### src/rtl/cray_mem_pkg.sv
// Shared owner encoding and default sizing for the memory arbiter slice.
package cray_mem_pkg;

    localparam int MEM_AW         = 22;
    localparam int MEM_DW         = 64;
    localparam int MEM_MAX_OUT    = 4;
    localparam int MEM_STARVE_LIM = 8;

    typedef enum logic [1:0] {
        OWN_FU = 2'd0,
        OWN_IB = 2'd1,
        OWN_IO = 2'd2
    } owner_e;

endpackage

### src/rtl/mem_tag_fifo.sv
// In-order owner tag queue for outstanding reads; one entry per issued read.
module mem_tag_fifo
    import cray_mem_pkg::*;
#(
    parameter int DEPTH = MEM_MAX_OUT
) (
    input  logic                     clk,
    input  logic                     rst,
    input  logic                     push,
    input  logic                     pop,
    input  owner_e                   owner_in,
    output owner_e                   owner_out,
    output logic                     empty,
    output logic                     full,
    output logic [$clog2(DEPTH):0]   count
);

    localparam int PW = (DEPTH > 1) ? $clog2(DEPTH) : 1;
    localparam int QW = $clog2(DEPTH) + 1;
    localparam logic [PW-1:0] LAST = PW'(DEPTH - 1);

    owner_e          tags [DEPTH];
    logic [PW-1:0]   wr_ptr;
    logic [PW-1:0]   rd_ptr;
    logic            pop_ok;
    logic            push_ok;

    // A pop frees the head slot this cycle, so a push at full is still accepted.
    assign pop_ok    = pop && !empty;
    assign push_ok   = push && (!full || pop_ok);
    assign empty     = (count == '0);
    assign full      = (count == QW'(DEPTH));
    assign owner_out = tags[rd_ptr];

    always_ff @(posedge clk) begin
        if (push_ok) begin
            tags[wr_ptr] <= owner_in;
        end
    end

    always_ff @(posedge clk) begin
        if (!rst) begin
            wr_ptr <= '0;
            rd_ptr <= '0;
            count  <= '0;
        end else begin
            if (push_ok) begin
                wr_ptr <= (wr_ptr == LAST) ? '0 : wr_ptr + PW'(1);
            end
            if (pop_ok) begin
                rd_ptr <= (rd_ptr == LAST) ? '0 : rd_ptr + PW'(1);
            end
            case ({push_ok, pop_ok})
                2'b10:   count <= count + QW'(1);
                2'b01:   count <= count - QW'(1);
                default: count <= count;
            endcase
        end
    end

endmodule

### src/rtl/mem_arbiter.sv
// Three-way memory arbiter (FU, IO, IB) with starvation promotion, a bounded
// number of outstanding reads and in-order routing of read returns.
module mem_arbiter
    import cray_mem_pkg::*;
#(
    parameter int AW         = MEM_AW,
    parameter int DW         = MEM_DW,
    parameter int MAX_OUT    = MEM_MAX_OUT,
    parameter int STARVE_LIM = MEM_STARVE_LIM
) (
    input  logic          clk,
    input  logic          rst,

    input  logic          fu_req,
    input  logic          fu_we,
    input  logic [AW-1:0] fu_addr,
    input  logic [DW-1:0] fu_wdata,
    output logic          fu_gnt,
    output logic          fu_rvld,

    input  logic          ib_req,
    input  logic [AW-1:0] ib_addr,
    output logic          ib_gnt,
    output logic          ib_rvld,

    input  logic          io_req,
    input  logic          io_we,
    input  logic [AW-1:0] io_addr,
    input  logic [DW-1:0] io_wdata,
    output logic          io_gnt,
    output logic          io_rvld,

    output logic [DW-1:0] o_rdata,

    output logic          o_mem_ce,
    output logic          o_mem_wr_en,
    output logic [AW-1:0] o_mem_addr,
    output logic [DW-1:0] o_mem_wr_data,
    input  logic [DW-1:0] i_mem_rd_data,
    input  logic          i_mem_vld,

    output logic          o_err
);

    localparam int CW = $clog2(STARVE_LIM + 1);
    localparam int QW = $clog2(MAX_OUT) + 1;
    localparam logic [CW-1:0] LIM = CW'(STARVE_LIM);

    logic          fifo_empty;
    logic          fifo_full;
    logic [QW-1:0] fifo_count;
    owner_e        head_owner;

    logic          pop;
    logic          push;
    logic          stray;
    logic          read_ok;
    logic          fu_elig;
    logic          ib_elig;
    logic          io_elig;
    logic          ib_starve;
    logic          io_starve;
    logic          fu_sel;
    logic          ib_sel;
    logic          io_sel;
    logic          any_gnt;

    logic          sel_we;
    logic [AW-1:0] sel_addr;
    logic [DW-1:0] sel_wdata;
    owner_e        sel_owner;

    logic [CW-1:0] ib_wait;
    logic [CW-1:0] io_wait;
    logic          err_q;

    logic          vld_p1;
    logic          we_p1;
    logic [AW-1:0] addr_p1;
    logic [DW-1:0] wdata_p1;

    // A return in the same cycle frees a slot, so a read may issue even at the limit.
    assign pop       = rst && i_mem_vld && !fifo_empty;
    assign stray     = i_mem_vld && (fifo_count == '0);
    assign read_ok   = !fifo_full || pop;

    assign fu_elig   = fu_req && (fu_we || read_ok);
    assign io_elig   = io_req && (io_we || read_ok);
    assign ib_elig   = ib_req && read_ok;
    assign ib_starve = (ib_wait == LIM);
    assign io_starve = (io_wait == LIM);

    always_comb begin
        fu_sel = 1'b0;
        ib_sel = 1'b0;
        io_sel = 1'b0;
        if (rst) begin
            if (ib_starve && ib_elig) begin
                ib_sel = 1'b1;
            end else if (io_starve && io_elig) begin
                io_sel = 1'b1;
            end else if (fu_elig) begin
                fu_sel = 1'b1;
            end else if (io_elig) begin
                io_sel = 1'b1;
            end else if (ib_elig) begin
                ib_sel = 1'b1;
            end
        end
    end

    always_comb begin
        sel_we    = 1'b0;
        sel_addr  = '0;
        sel_wdata = '0;
        sel_owner = OWN_FU;
        if (fu_sel) begin
            sel_we    = fu_we;
            sel_addr  = fu_addr;
            sel_wdata = fu_wdata;
            sel_owner = OWN_FU;
        end else if (io_sel) begin
            sel_we    = io_we;
            sel_addr  = io_addr;
            sel_wdata = io_wdata;
            sel_owner = OWN_IO;
        end else if (ib_sel) begin
            sel_addr  = ib_addr;
            sel_owner = OWN_IB;
        end
    end

    assign any_gnt = fu_sel || ib_sel || io_sel;
    assign push    = any_gnt && !sel_we;

    mem_tag_fifo #(
        .DEPTH (MAX_OUT)
    ) u_tag_fifo (
        .clk       (clk),
        .rst       (rst),
        .push      (push),
        .pop       (pop),
        .owner_in  (sel_owner),
        .owner_out (head_owner),
        .empty     (fifo_empty),
        .full      (fifo_full),
        .count     (fifo_count)
    );

    // Stage p0 -> p1: granted command registered onto the memory port.
    always_ff @(posedge clk) begin
        if (!rst) begin
            vld_p1   <= 1'b0;
            we_p1    <= 1'b0;
            addr_p1  <= '0;
            wdata_p1 <= '0;
        end else begin
            vld_p1 <= any_gnt;
            we_p1  <= any_gnt && sel_we;
            if (any_gnt) begin
                addr_p1  <= sel_addr;
                wdata_p1 <= sel_wdata;
            end
        end
    end

    always_ff @(posedge clk) begin
        if (!rst) begin
            ib_wait <= '0;
            io_wait <= '0;
            err_q   <= 1'b0;
        end else begin
            if (ib_sel) begin
                ib_wait <= '0;
            end else if (ib_req && !ib_starve) begin
                ib_wait <= ib_wait + CW'(1);
            end
            if (io_sel) begin
                io_wait <= '0;
            end else if (io_req && !io_starve) begin
                io_wait <= io_wait + CW'(1);
            end
            if (stray) begin
                err_q <= 1'b1;
            end
        end
    end

    assign fu_gnt        = fu_sel;
    assign ib_gnt        = ib_sel;
    assign io_gnt        = io_sel;

    assign fu_rvld       = pop && (head_owner == OWN_FU);
    assign ib_rvld       = pop && (head_owner == OWN_IB);
    assign io_rvld       = pop && (head_owner == OWN_IO);
    assign o_rdata       = pop ? i_mem_rd_data : '0;

    assign o_mem_ce      = vld_p1;
    assign o_mem_wr_en   = we_p1;
    assign o_mem_addr    = addr_p1;
    assign o_mem_wr_data = wdata_p1;
    assign o_err         = err_q;

endmodule

### config.mk
export PLATFORM = asap7
export DESIGN_NAME = mem_arbiter
export DESIGN_NICKNAME = d
export VERILOG_FILES = /design/src/rtl/cray_mem_pkg.sv /design/src/rtl/mem_tag_fifo.sv /design/src/rtl/mem_arbiter.sv
export SDC_FILE = /design/constraint.sdc
export NUM_CORES = 1
export LEC_CHECK = 0
export ABC_AREA = 1
export BUFFER_PORTS_ARGS = -buffer_cell BUFx2_ASAP7_75t_R
export CORE_MARGIN = 2.5
export CORE_UTILIZATION = 45
export CORNER = BC
export CTS_BUF_LIST = BUFx8_ASAP7_75t_R BUFx16f_ASAP7_75t_R
export CTS_CLUSTER_SIZE = 14
export DETAILED_ROUTE_END_ITERATION = 10
export HOLD_SLACK_MARGIN = 10.0
export PLACE_DENSITY = 0.84
export SLEW_MARGIN = 10
export SYNTH_ARGS = -nofsm -noshare
export SYNTH_HDL_FRONTEND = slang
export SYNTH_SLANG_ARGS = --single-unit
### constraint.sdc
# times in ps, capacitances in fF
create_clock -name clk -period 265 [get_ports clk]
set_input_delay 39.75 -clock clk [delete_from_list [all_inputs] [get_ports clk]]
set_output_delay 39.75 -clock clk [all_outputs]
set_load 1 [all_outputs]
==> qor.csv, run 1 <==
stage,metric,value,unit
timing,relSlewSlack,49.9,%
finish,area_growth,49.0,%
detailed_routing,drt-vias-per-instance,6.67,
setup_path,slowest_delay,39,ps
synthesis,netlist_area,88.1,µm²
finish,fin_nets,1463,
clock_tree,cts_made_buffers,17,
detailed_routing,drt_wl_total,3430,µm
detailed_routing,wl_m4,667,µm
clock_tree,cts-root-buf,BUFx8,
timing,tightest_slew,160,ps
synthesis,ys_warn_count,1,
timing,fin_skew,4.90,ps
global_routing,grt_pass1_vias,8251,
setup_path,cp.depth,5,
global_routing,grt_pass1_wl,4880,µm
pwr,total_power,2.46,mW
flow_run,cap_violations,0,
setup_path,rr_worst_depth,12,
clock_tree,clkTransAtPathRegs,9,ps
timing,setup_violations,0,
synthesis,avgSynthCellArea,0.118,µm²
place,place_inst,1234,
synthesis,synth_seq_cells,114,
finish,diodes,0,
place,pre_cts_ws,5.15,ps
setup_path,worstSetupPathType,register to primary output,
setup_path,rr_startpoint,u_tag_fifo.count[1]$_SDFFE_PN0P_,
detailed_routing,wl_m3,1320,µm
setup_path,crit_family,simple AND/OR/NAND/NOR gates,
timing,rsz0062_at_grt,true,
timing,timing_hold_violations_final,0,
setup_path,start_kind,register,
global_routing,grtUsageTotal,10.9,%
setup_path,arrival,220,ps
setup_path,crit_required,225,ps
finish,multi_input_area,45.4,µm²
detailed_routing,remaining_drc_errors,0,
detailed_routing,drt_iter0_markers,172,
place,globalplace.congestion,0.543,
setup_path,path_buf_inv,2,
pwr,p_leak,83.1,nW
clock_tree,cts_num_sinks,114,
setup_path,rrSetupSlack,10,ps
min_path,hold_path_class,input pin to register,
timing,min_period,259,ps
timing,worst_slack,5.65,ps
detailed_routing,wl_m2,989,µm
detailed_routing,routedWlPerCell,2.62,µm
global_routing,grt_max_degree,71,
finish,seq_area,33.2,µm²
detailed_routing,ant_nets,0,
status,outcome,"finished, final reports clean",
die,dieHeight,19.0,µm
clock_tree,cts_tree,done,
min_path,hp-start,ib_addr[7],
synthesis,syn-instance-count,745,
place,hpwl,2790,µm
die,core_region_area,192,µm²
clock_tree,clk_latency,58,ps
timing,clock.fmax,3860,MHz
clock_tree,htreeDepth,4,
setup_path,cp_cell_sequence,"AND2x4, NAND2x1, BUFx6f, AND3x1, BUFx2",
setup_path,path_max_fanout,54,
setup_path,crit_slowest_cell,DFFHQNx1,
pwr,peakVddDrop,7.33,mV
global_routing,overflow,0,
min_path,min_to,o_mem_addr[7]$_SDFFE_PN0P_,
pwr,cellPowerDensity,18700,nW/µm²
finish,instances_no_fill,1311,
setup_path,worstReg2RegEnd,o_mem_addr[4]$_SDFFE_PN0P_,
synthesis,syn-num-nets,1011,
synthesis,synth.distinct_cells,29,
timing,slew_violations,0,
finish,fillCellCount,1012,
timing,period_share,97.9,%
finish,drive_gt1_share,52.0,%
detailed_routing,drt-pass1-iter-count,4,
min_path,holdPathStages,3,
setup_path,endpoint_kind,primary output,
timing,hold_slack,11.4,ps
die,die_x,19.0,µm
die,rows,51,
clock_tree,cts_buffer_depth,2,
die,ios,425,
synthesis,synth_seq_area_share,37.7,%
place,portBuffers,424,
die,initial_core_util,45.9,%
die,die-area,361,µm²
detailed_routing,vias,8740,
[repair_timing]
| action | 4_1_cts | 5_1_grt |
|---|---|---|
| endpoints found under the setup margin | 5 | 5 |
| hold buffers | 25 | 1 |
| pin swaps | 8 | 8 |
| gates cloned | 2 | 0 |
| setup buffers | 13 | 5 |
| endpoints found under the hold margin | 13 | 1 |
| resized for setup | 5 | 3 |
[layer usage]
layer	up-vias	share of wire [%]	global-route usage, %
M7	-	0	0
M6	6	0.12	0.133
M5	10	13	8.49
M4	272	19	9.33
M3	768	39	18.1
M2	4267	29	18.9
M1	3417	-	-
[sequential cells by signal (all words and copies together), names as in the netlist, named ones only]
signal	count
o_mem_wr_data	64
o_mem_addr	22
u_tag_fifo.tags	8
ib_wait	4
io_wait	4
u_tag_fifo.count	3
u_tag_fifo.rd_ptr	2
u_tag_fifo.wr_ptr	2
o_err	1
o_mem_ce	1
o_mem_wr_en	1
[Yosys cell counts, drive strengths merged]
| cell | n | area share (%) |
|---|---|---|
| NOR2 | 24 | 2.5 |
| NAND2 | 31 | 3.1 |
| AO221 | 3 | 0.50 |
| BUF | 56 | 4.7 |
| AND2 | 79 | 7.9 |
| XNOR2 | 1 | 0.18 |
| OA211 | 8 | 1.1 |
| XOR2 | 2 | 0.36 |
| INV | 123 | 6.1 |
| AOI211 | 1 | 0.20 |
| AO21 | 94 | 9.3 |
| AO22 | 77 | 11 |
| AND3 | 78 | 7.7 |
| AOI21 | 10 | 1.3 |
| NOR3 | 3 | 0.55 |
| AND4 | 1 | 0.12 |
| OR2 | 3 | 0.30 |
| NAND3 | 1 | 0.18 |
| OR4 | 2 | 0.25 |
| OA21 | 8 | 0.93 |
| AO32 | 20 | 2.6 |
| OAI21 | 6 | 0.79 |
| DFFHQN | 114 | 38 |
[stage by stage]
stage	utilization, %	setup TNS (ps)	area (µm²)
after floorplan	-	0	88.1
final	68.4	0	131
after global routing	68.4	-2.12	131
after CTS	68.1	0	131
after global placement	62.6	0	120
after detailed placement	62.6	0	120
[power by group]
group          switching (mW)  total, mW  internal (mW)
Combinational           0.276      0.589          0.313
Clock                   0.330       1.08          0.751
Sequential             0.0334      0.786          0.752
Total                   0.640       2.46           1.82
[layout by cell type (no fill, tap or decap)]
cell	count
BUFx3	27
DFFHQNx1	114
NOR2x2	1
OA21x2	8
AND2x4	1
OR2x2	3
BUFx16f	19
BUFx2	452
AO21x1	94
AO32x1	20
NOR2x1	23
AND4x1	1
NAND3x1	1
INVx2	6
BUFx6f	10
INVx1	119
XOR2x2	2
AND3x1	78
INVx3	5
OAI21x1	6
AOI21x1	10
AO22x1	77
OA211x2	8
NAND2x2	2
AO221x1	3
XNOR2x2	1
NOR3x1	3
AOI211x1	1
AND2x2	78
NAND2x1	29
OR4x2	1
BUFx8	5
OR4x1	1
[cell families after synthesis]
| logic type | share of synthesized area [%] |
|---|---|
| compound gates | 28.3 |
| xor+xnor | 0.546 |
| buf+inv | 10.8 |
| flops | 37.7 |
| simple gates | 22.6 |
[final cells by class]
cell class	instances	area share (%)
Inverter	123	4.17
Clock inverter	7	0.344
Sequential cell	114	25.3
Clock buffer	24	5.31
Multi-Input combinational cell	452	34.6
Tap cell	102	2.27
Timing Repair Buffer	489	28.0
[tightest hold or removal path: cells and delay by family]
family | cells | cell delay [ps]
AOI/OAI and AO/OA | 2 | 30
buffers and inverters | 1 | 10
[worst max path at each step]
| stage | slack [ps] | startpoint | endpoint |
|---|---|---|---|
| after global placement | 8 | rst | o_mem_addr[21]$_SDFFE_PN0P_ |
| after CTS | 0.5 | u_tag_fifo.count[1]$_SDFFE_PN0P_ | io_gnt |
| after detailed placement | 5 | rst | o_mem_addr[1]$_SDFFE_PN0P_ |
| after floorplan | 16 | u_tag_fifo.count[0]$_SDFFE_PN0P_ | o_mem_wr_data[0]$_SDFFE_PN0P_ |
| final | 6 | u_tag_fifo.count[0]$_SDFFE_PN0P_ | o_rdata[23] |
| after global routing | -1 | u_tag_fifo.count[1]$_SDFFE_PN0P_ | fu_gnt |
(Power assumes the default switching activity.)
==> run 2, diff against run 1 <==
--- a/config.mk
+++ b/config.mk
@@ -5,16 +5,17 @@
 export SDC_FILE = /design/constraint.sdc
 export NUM_CORES = 1
 export LEC_CHECK = 0
-export ABC_AREA = 1
 export BUFFER_PORTS_ARGS = -buffer_cell BUFx2_ASAP7_75t_R
+export CELL_PAD_IN_SITES_DETAIL_PLACEMENT = 1
+export CELL_PAD_IN_SITES_GLOBAL_PLACEMENT = 2
 export CORE_MARGIN = 2.5
-export CORE_UTILIZATION = 45
+export CORE_UTILIZATION = 25
 export CORNER = BC
 export CTS_BUF_LIST = BUFx8_ASAP7_75t_R BUFx16f_ASAP7_75t_R
 export CTS_CLUSTER_SIZE = 14
 export DETAILED_ROUTE_END_ITERATION = 10
 export HOLD_SLACK_MARGIN = 10.0
-export PLACE_DENSITY = 0.84
+export PLACE_DENSITY = 0.83
 export SLEW_MARGIN = 10
 export SYNTH_ARGS = -nofsm -noshare
 export SYNTH_HDL_FRONTEND = slang
==> qor.csv, run 2 <==
stage,metric,value,unit,change
detailed_routing,drt_iter0_markers,219,,+27%
clock_tree,cts-root-buf,BUFx8,,
synthesis,ys_warn_count,1,,unchanged
min_path,hold_path_class,input pin to register,,
die,initial_core_util,25.7,%,-20 points
place,hpwl,3120,µm,+12%
clock_tree,htreeDepth,4,,unchanged
global_routing,grtUsageTotal,8.00,%,-2.9 points
finish,finish.utilization,39.0,%,-29 points
synthesis,syn-instance-count,656,,-12%
die,ios,425,,unchanged
finish,multi_input_area,42.8,µm²,-5.7%
finish,finalInstanceArea,130,µm²,-1.1%
min_path,holdPathStages,3,,unchanged
min_path,min_to,o_mem_addr[5]$_SDFFE_PN0P_,,
setup_path,rr_startpoint,u_tag_fifo.count[1]$_SDFFE_PN0P_,,
clock_tree,clkTransAtPathRegs,11,ps,about the same
synthesis,netlist_area,85.5,µm²,-2.9%
setup_path,crit_required,225,ps,about the same
finish,diodes,0,,unchanged
finish,instances_no_fill,1248,,-4.8%
setup_path,path_max_fanout,16,,-70%
clock_tree,cts_made_buffers,17,,unchanged
clock_tree,cts_tree,done,,
setup_path,slowest_delay,47,ps,+8 ps
detailed_routing,drt-vias-per-instance,6.96,,+4.4%
die,die-area,552,µm²,+53%
finish,largest_register_ffs,64,,unchanged
place,postPlaceCellArea,119,µm²,-1.2%
die,dieHeight,23.5,µm,+24%
detailed_routing,remaining_drc_errors,0,,unchanged
setup_path,rrSetupSlack,13,ps,+3 ps
pwr,total_power,2.48,mW,+1.0%
global_routing,grt_max_degree,51,,-28%
clock_tree,cts_num_sinks,114,,unchanged
place,globalplace.congestion,0.570,,+5.0%
pwr,peakVddDrop,6.17,mV,-16%
timing,relSlewSlack,60.9,%,+11 points
finish,seq_area,33.3,µm²,about the same
timing,clock.fmax,3810,MHz,-1.3%
setup_path,endpoint_kind,primary output,,
detailed_routing,drt-pass1-iter-count,4,,unchanged
detailed_routing,ant_nets,0,,unchanged
synthesis,syn-num-nets,922,,-8.8%
synthesis,synth_common_cells,"DFFHQNx1, INVx1, AND2x2",,
setup_path,cp.depth,7,,+2
setup_path,worstSetupPathType,register to primary output,,
pwr,cellPowerDensity,19100,nW/µm²,+2.1%
synthesis,synth_area_leaders,"DFFHQNx1, AO221x1, OA211x2",,
setup_path,cp_cell_sequence,"BUFx3, INVx2, OA21x2, BUFx6f, BUFx12f, AND2x2, BUFx2",,
finish,fin_nets,1367,,-6.6%
timing,fin_skew,4.92,ps,+0.0221 ps
min_path,hp-start,io_addr[5],,
setup_path,crit_slowest_cell,DFFHQNx2,,
synthesis,ys_async_sr_fraction,0,%,unchanged
finish,layout_common_cells,"BUFx2, DFFHQNx1, INVx1, AND2x2, OA211x2",,
timing,slew_violations,0,,unchanged
synthesis,avgSynthCellArea,0.130,µm²,+10%
setup_path,rr_worst_depth,9,,-3
place,pre_cts_ws,6.38,ps,+1.22 ps
global_routing,overflow,0,,unchanged
clock_tree,cts_buffer_depth,2,,unchanged
timing,period_share,99.1,%,+1.3 points
synthesis,synth_top_area_share,38.9,%,+1.1 points
die,die_x,23.5,µm,+24%
detailed_routing,routedWlPerCell,3.07,µm,+17%
place,place_inst,1181,,-4.3%
setup_path,path_buf_inv,5,,+3
status,outcome,"finished, final reports clean",,
finish,fillCellCount,2125,,+110%
global_routing,grt_pass1_vias,8404,,+1.9%
die,rows,67,,+31%
finish,area_growth,51.8,%,
synthesis,synth.distinct_cells,31,,+6.9%
timing,timing_hold_violations_final,0,,unchanged
global_routing,grt_pass1_wl,5370,µm,+10%
finish,drive_gt1_share,67.1,%,+15 points
timing,rsz0062_at_grt,true,,
timing,tightest_slew,125,ps,-35.4 ps
timing,setup_violations,0,,unchanged
synthesis,synth_seq_cells,114,,unchanged
synthesis,synth_seq_area_share,38.9,%,+1.1 points
pwr,p_leak,81.0,nW,-2.5%
setup_path,worstReg2RegEnd,o_mem_addr[1]$_SDFFE_PN0P_,,
detailed_routing,vias,8683,,-0.65%
timing,worst_slack,2.27,ps,-3.38 ps
die,core_region_area,333,µm²,+74%
synthesis,yosysMostFrequentCell,DFFHQNx1,,
finish,final_common_cell,BUFx2,,
clock_tree,clk_latency,59,ps,about the same
place,portBuffers,424,,unchanged
synthesis,yosysTopAreaCell,DFFHQNx1,,
setup_path,crit_family,buffers and inverters,,
detailed_routing,drt_wl_total,3830,µm,+12%
setup_path,arrival,223,ps,+3 ps
timing,hold_slack,14.8,ps,+3.37 ps
setup_path,start_kind,register,,
timing,final.setup.tns,0,ps,unchanged
timing,min_period,263,ps,+3.38 ps
flow_run,cap_violations,0,,unchanged
synthesis,synth_ff_type,DFFHQNx1,,
run 2: changes by cell type after synthesis, moves of 12 or more:
cell | before | now
AO222x2 | 0 | 17
OA211x2 | 8 | 76
OA21x2 | 8 | 24
AO221x1 | 3 | 71
AO22x1 | 77 | 1
NAND2x1 | 30 | 16
AO21x1 | 94 | 14
AO32x1 | 20 | 0
BUFx3 | 1 | 13
AND3x1 | 78 | 14
NOR2x1 | 23 | 2
BUFx2 | 55 | 41
run 2: area by class of cell:
cell class,instances,share of cell area (%)
inverter,112,3.82
tap,134,3.01
sequential,114,25.6
clock buffer,20,4.83
timing repair buffer,486,28.6
clock inverter,12,1.15
multi-input combinational,370,33.0
run 2: cells by family after synthesis:
family / share of synthesized area, %
compound gates: 33.3
xor+xnor: 1.12
buf+inv: 11.7
flops: 38.9
simple gates: 15.0
run 2: routing by layer:
metal	global-route usage (%)	vias to the layer above	routed length (µm)
M5	6.27	0	515
M2	13.9	4395	1200
M4	6.04	330	575
M7	0	-	0
M6	0	0	0
M1	-	3235	-
M3	13.8	723	1540
run 2: worst register-to-register path, stage delays in order (launching register included):
cell,delay [ps]
DFFHQNx1,40
AND2x4,21
BUFx3,15
AO31x2,19
AO211x2,23
AND2x2,27
BUFx3,29
AO222x2,44
AO21x1,16
AND2x2,13
run 2: worst max-delay path by stage:
stage	startpoint	end	slack (ps)
after floorplan	u_tag_fifo.count[1]$_SDFFE_PN0P_	u_tag_fifo.tags[3][0]$_DFFE_PP_	28
after global placement	rst	u_tag_fifo.tags[0][1]$_DFFE_PP_	9
after detailed placement	rst	u_tag_fifo.tags[1][0]$_DFFE_PP_	6
after CTS	u_tag_fifo.count[2]$_SDFFE_PN0P_	io_gnt	-5
after global routing	u_tag_fifo.count[2]$_SDFFE_PN0P_	o_rdata[8]	-6
final	u_tag_fifo.count[2]$_SDFFE_PN0P_	o_rdata[61]	2
run 2: timing repair:
item | in CTS | in global routing
setup endpoints to repair | 67 | 68
setup buffers | 11 | 8
hold buffers | 17 | 0
cloned | 0 | 2
pin swaps | 4 | 4
resized for setup | 9 | 8
endpoints found under the hold margin | 17 | 0
run 2: power by group:
group	switching, mW	internal, mW	leakage, nW
Combinational	0.254	0.358	55.4
Clock	0.381	0.703	7.16
Sequential	0.0322	0.752	18.5
Total	0.667	1.81	81.0
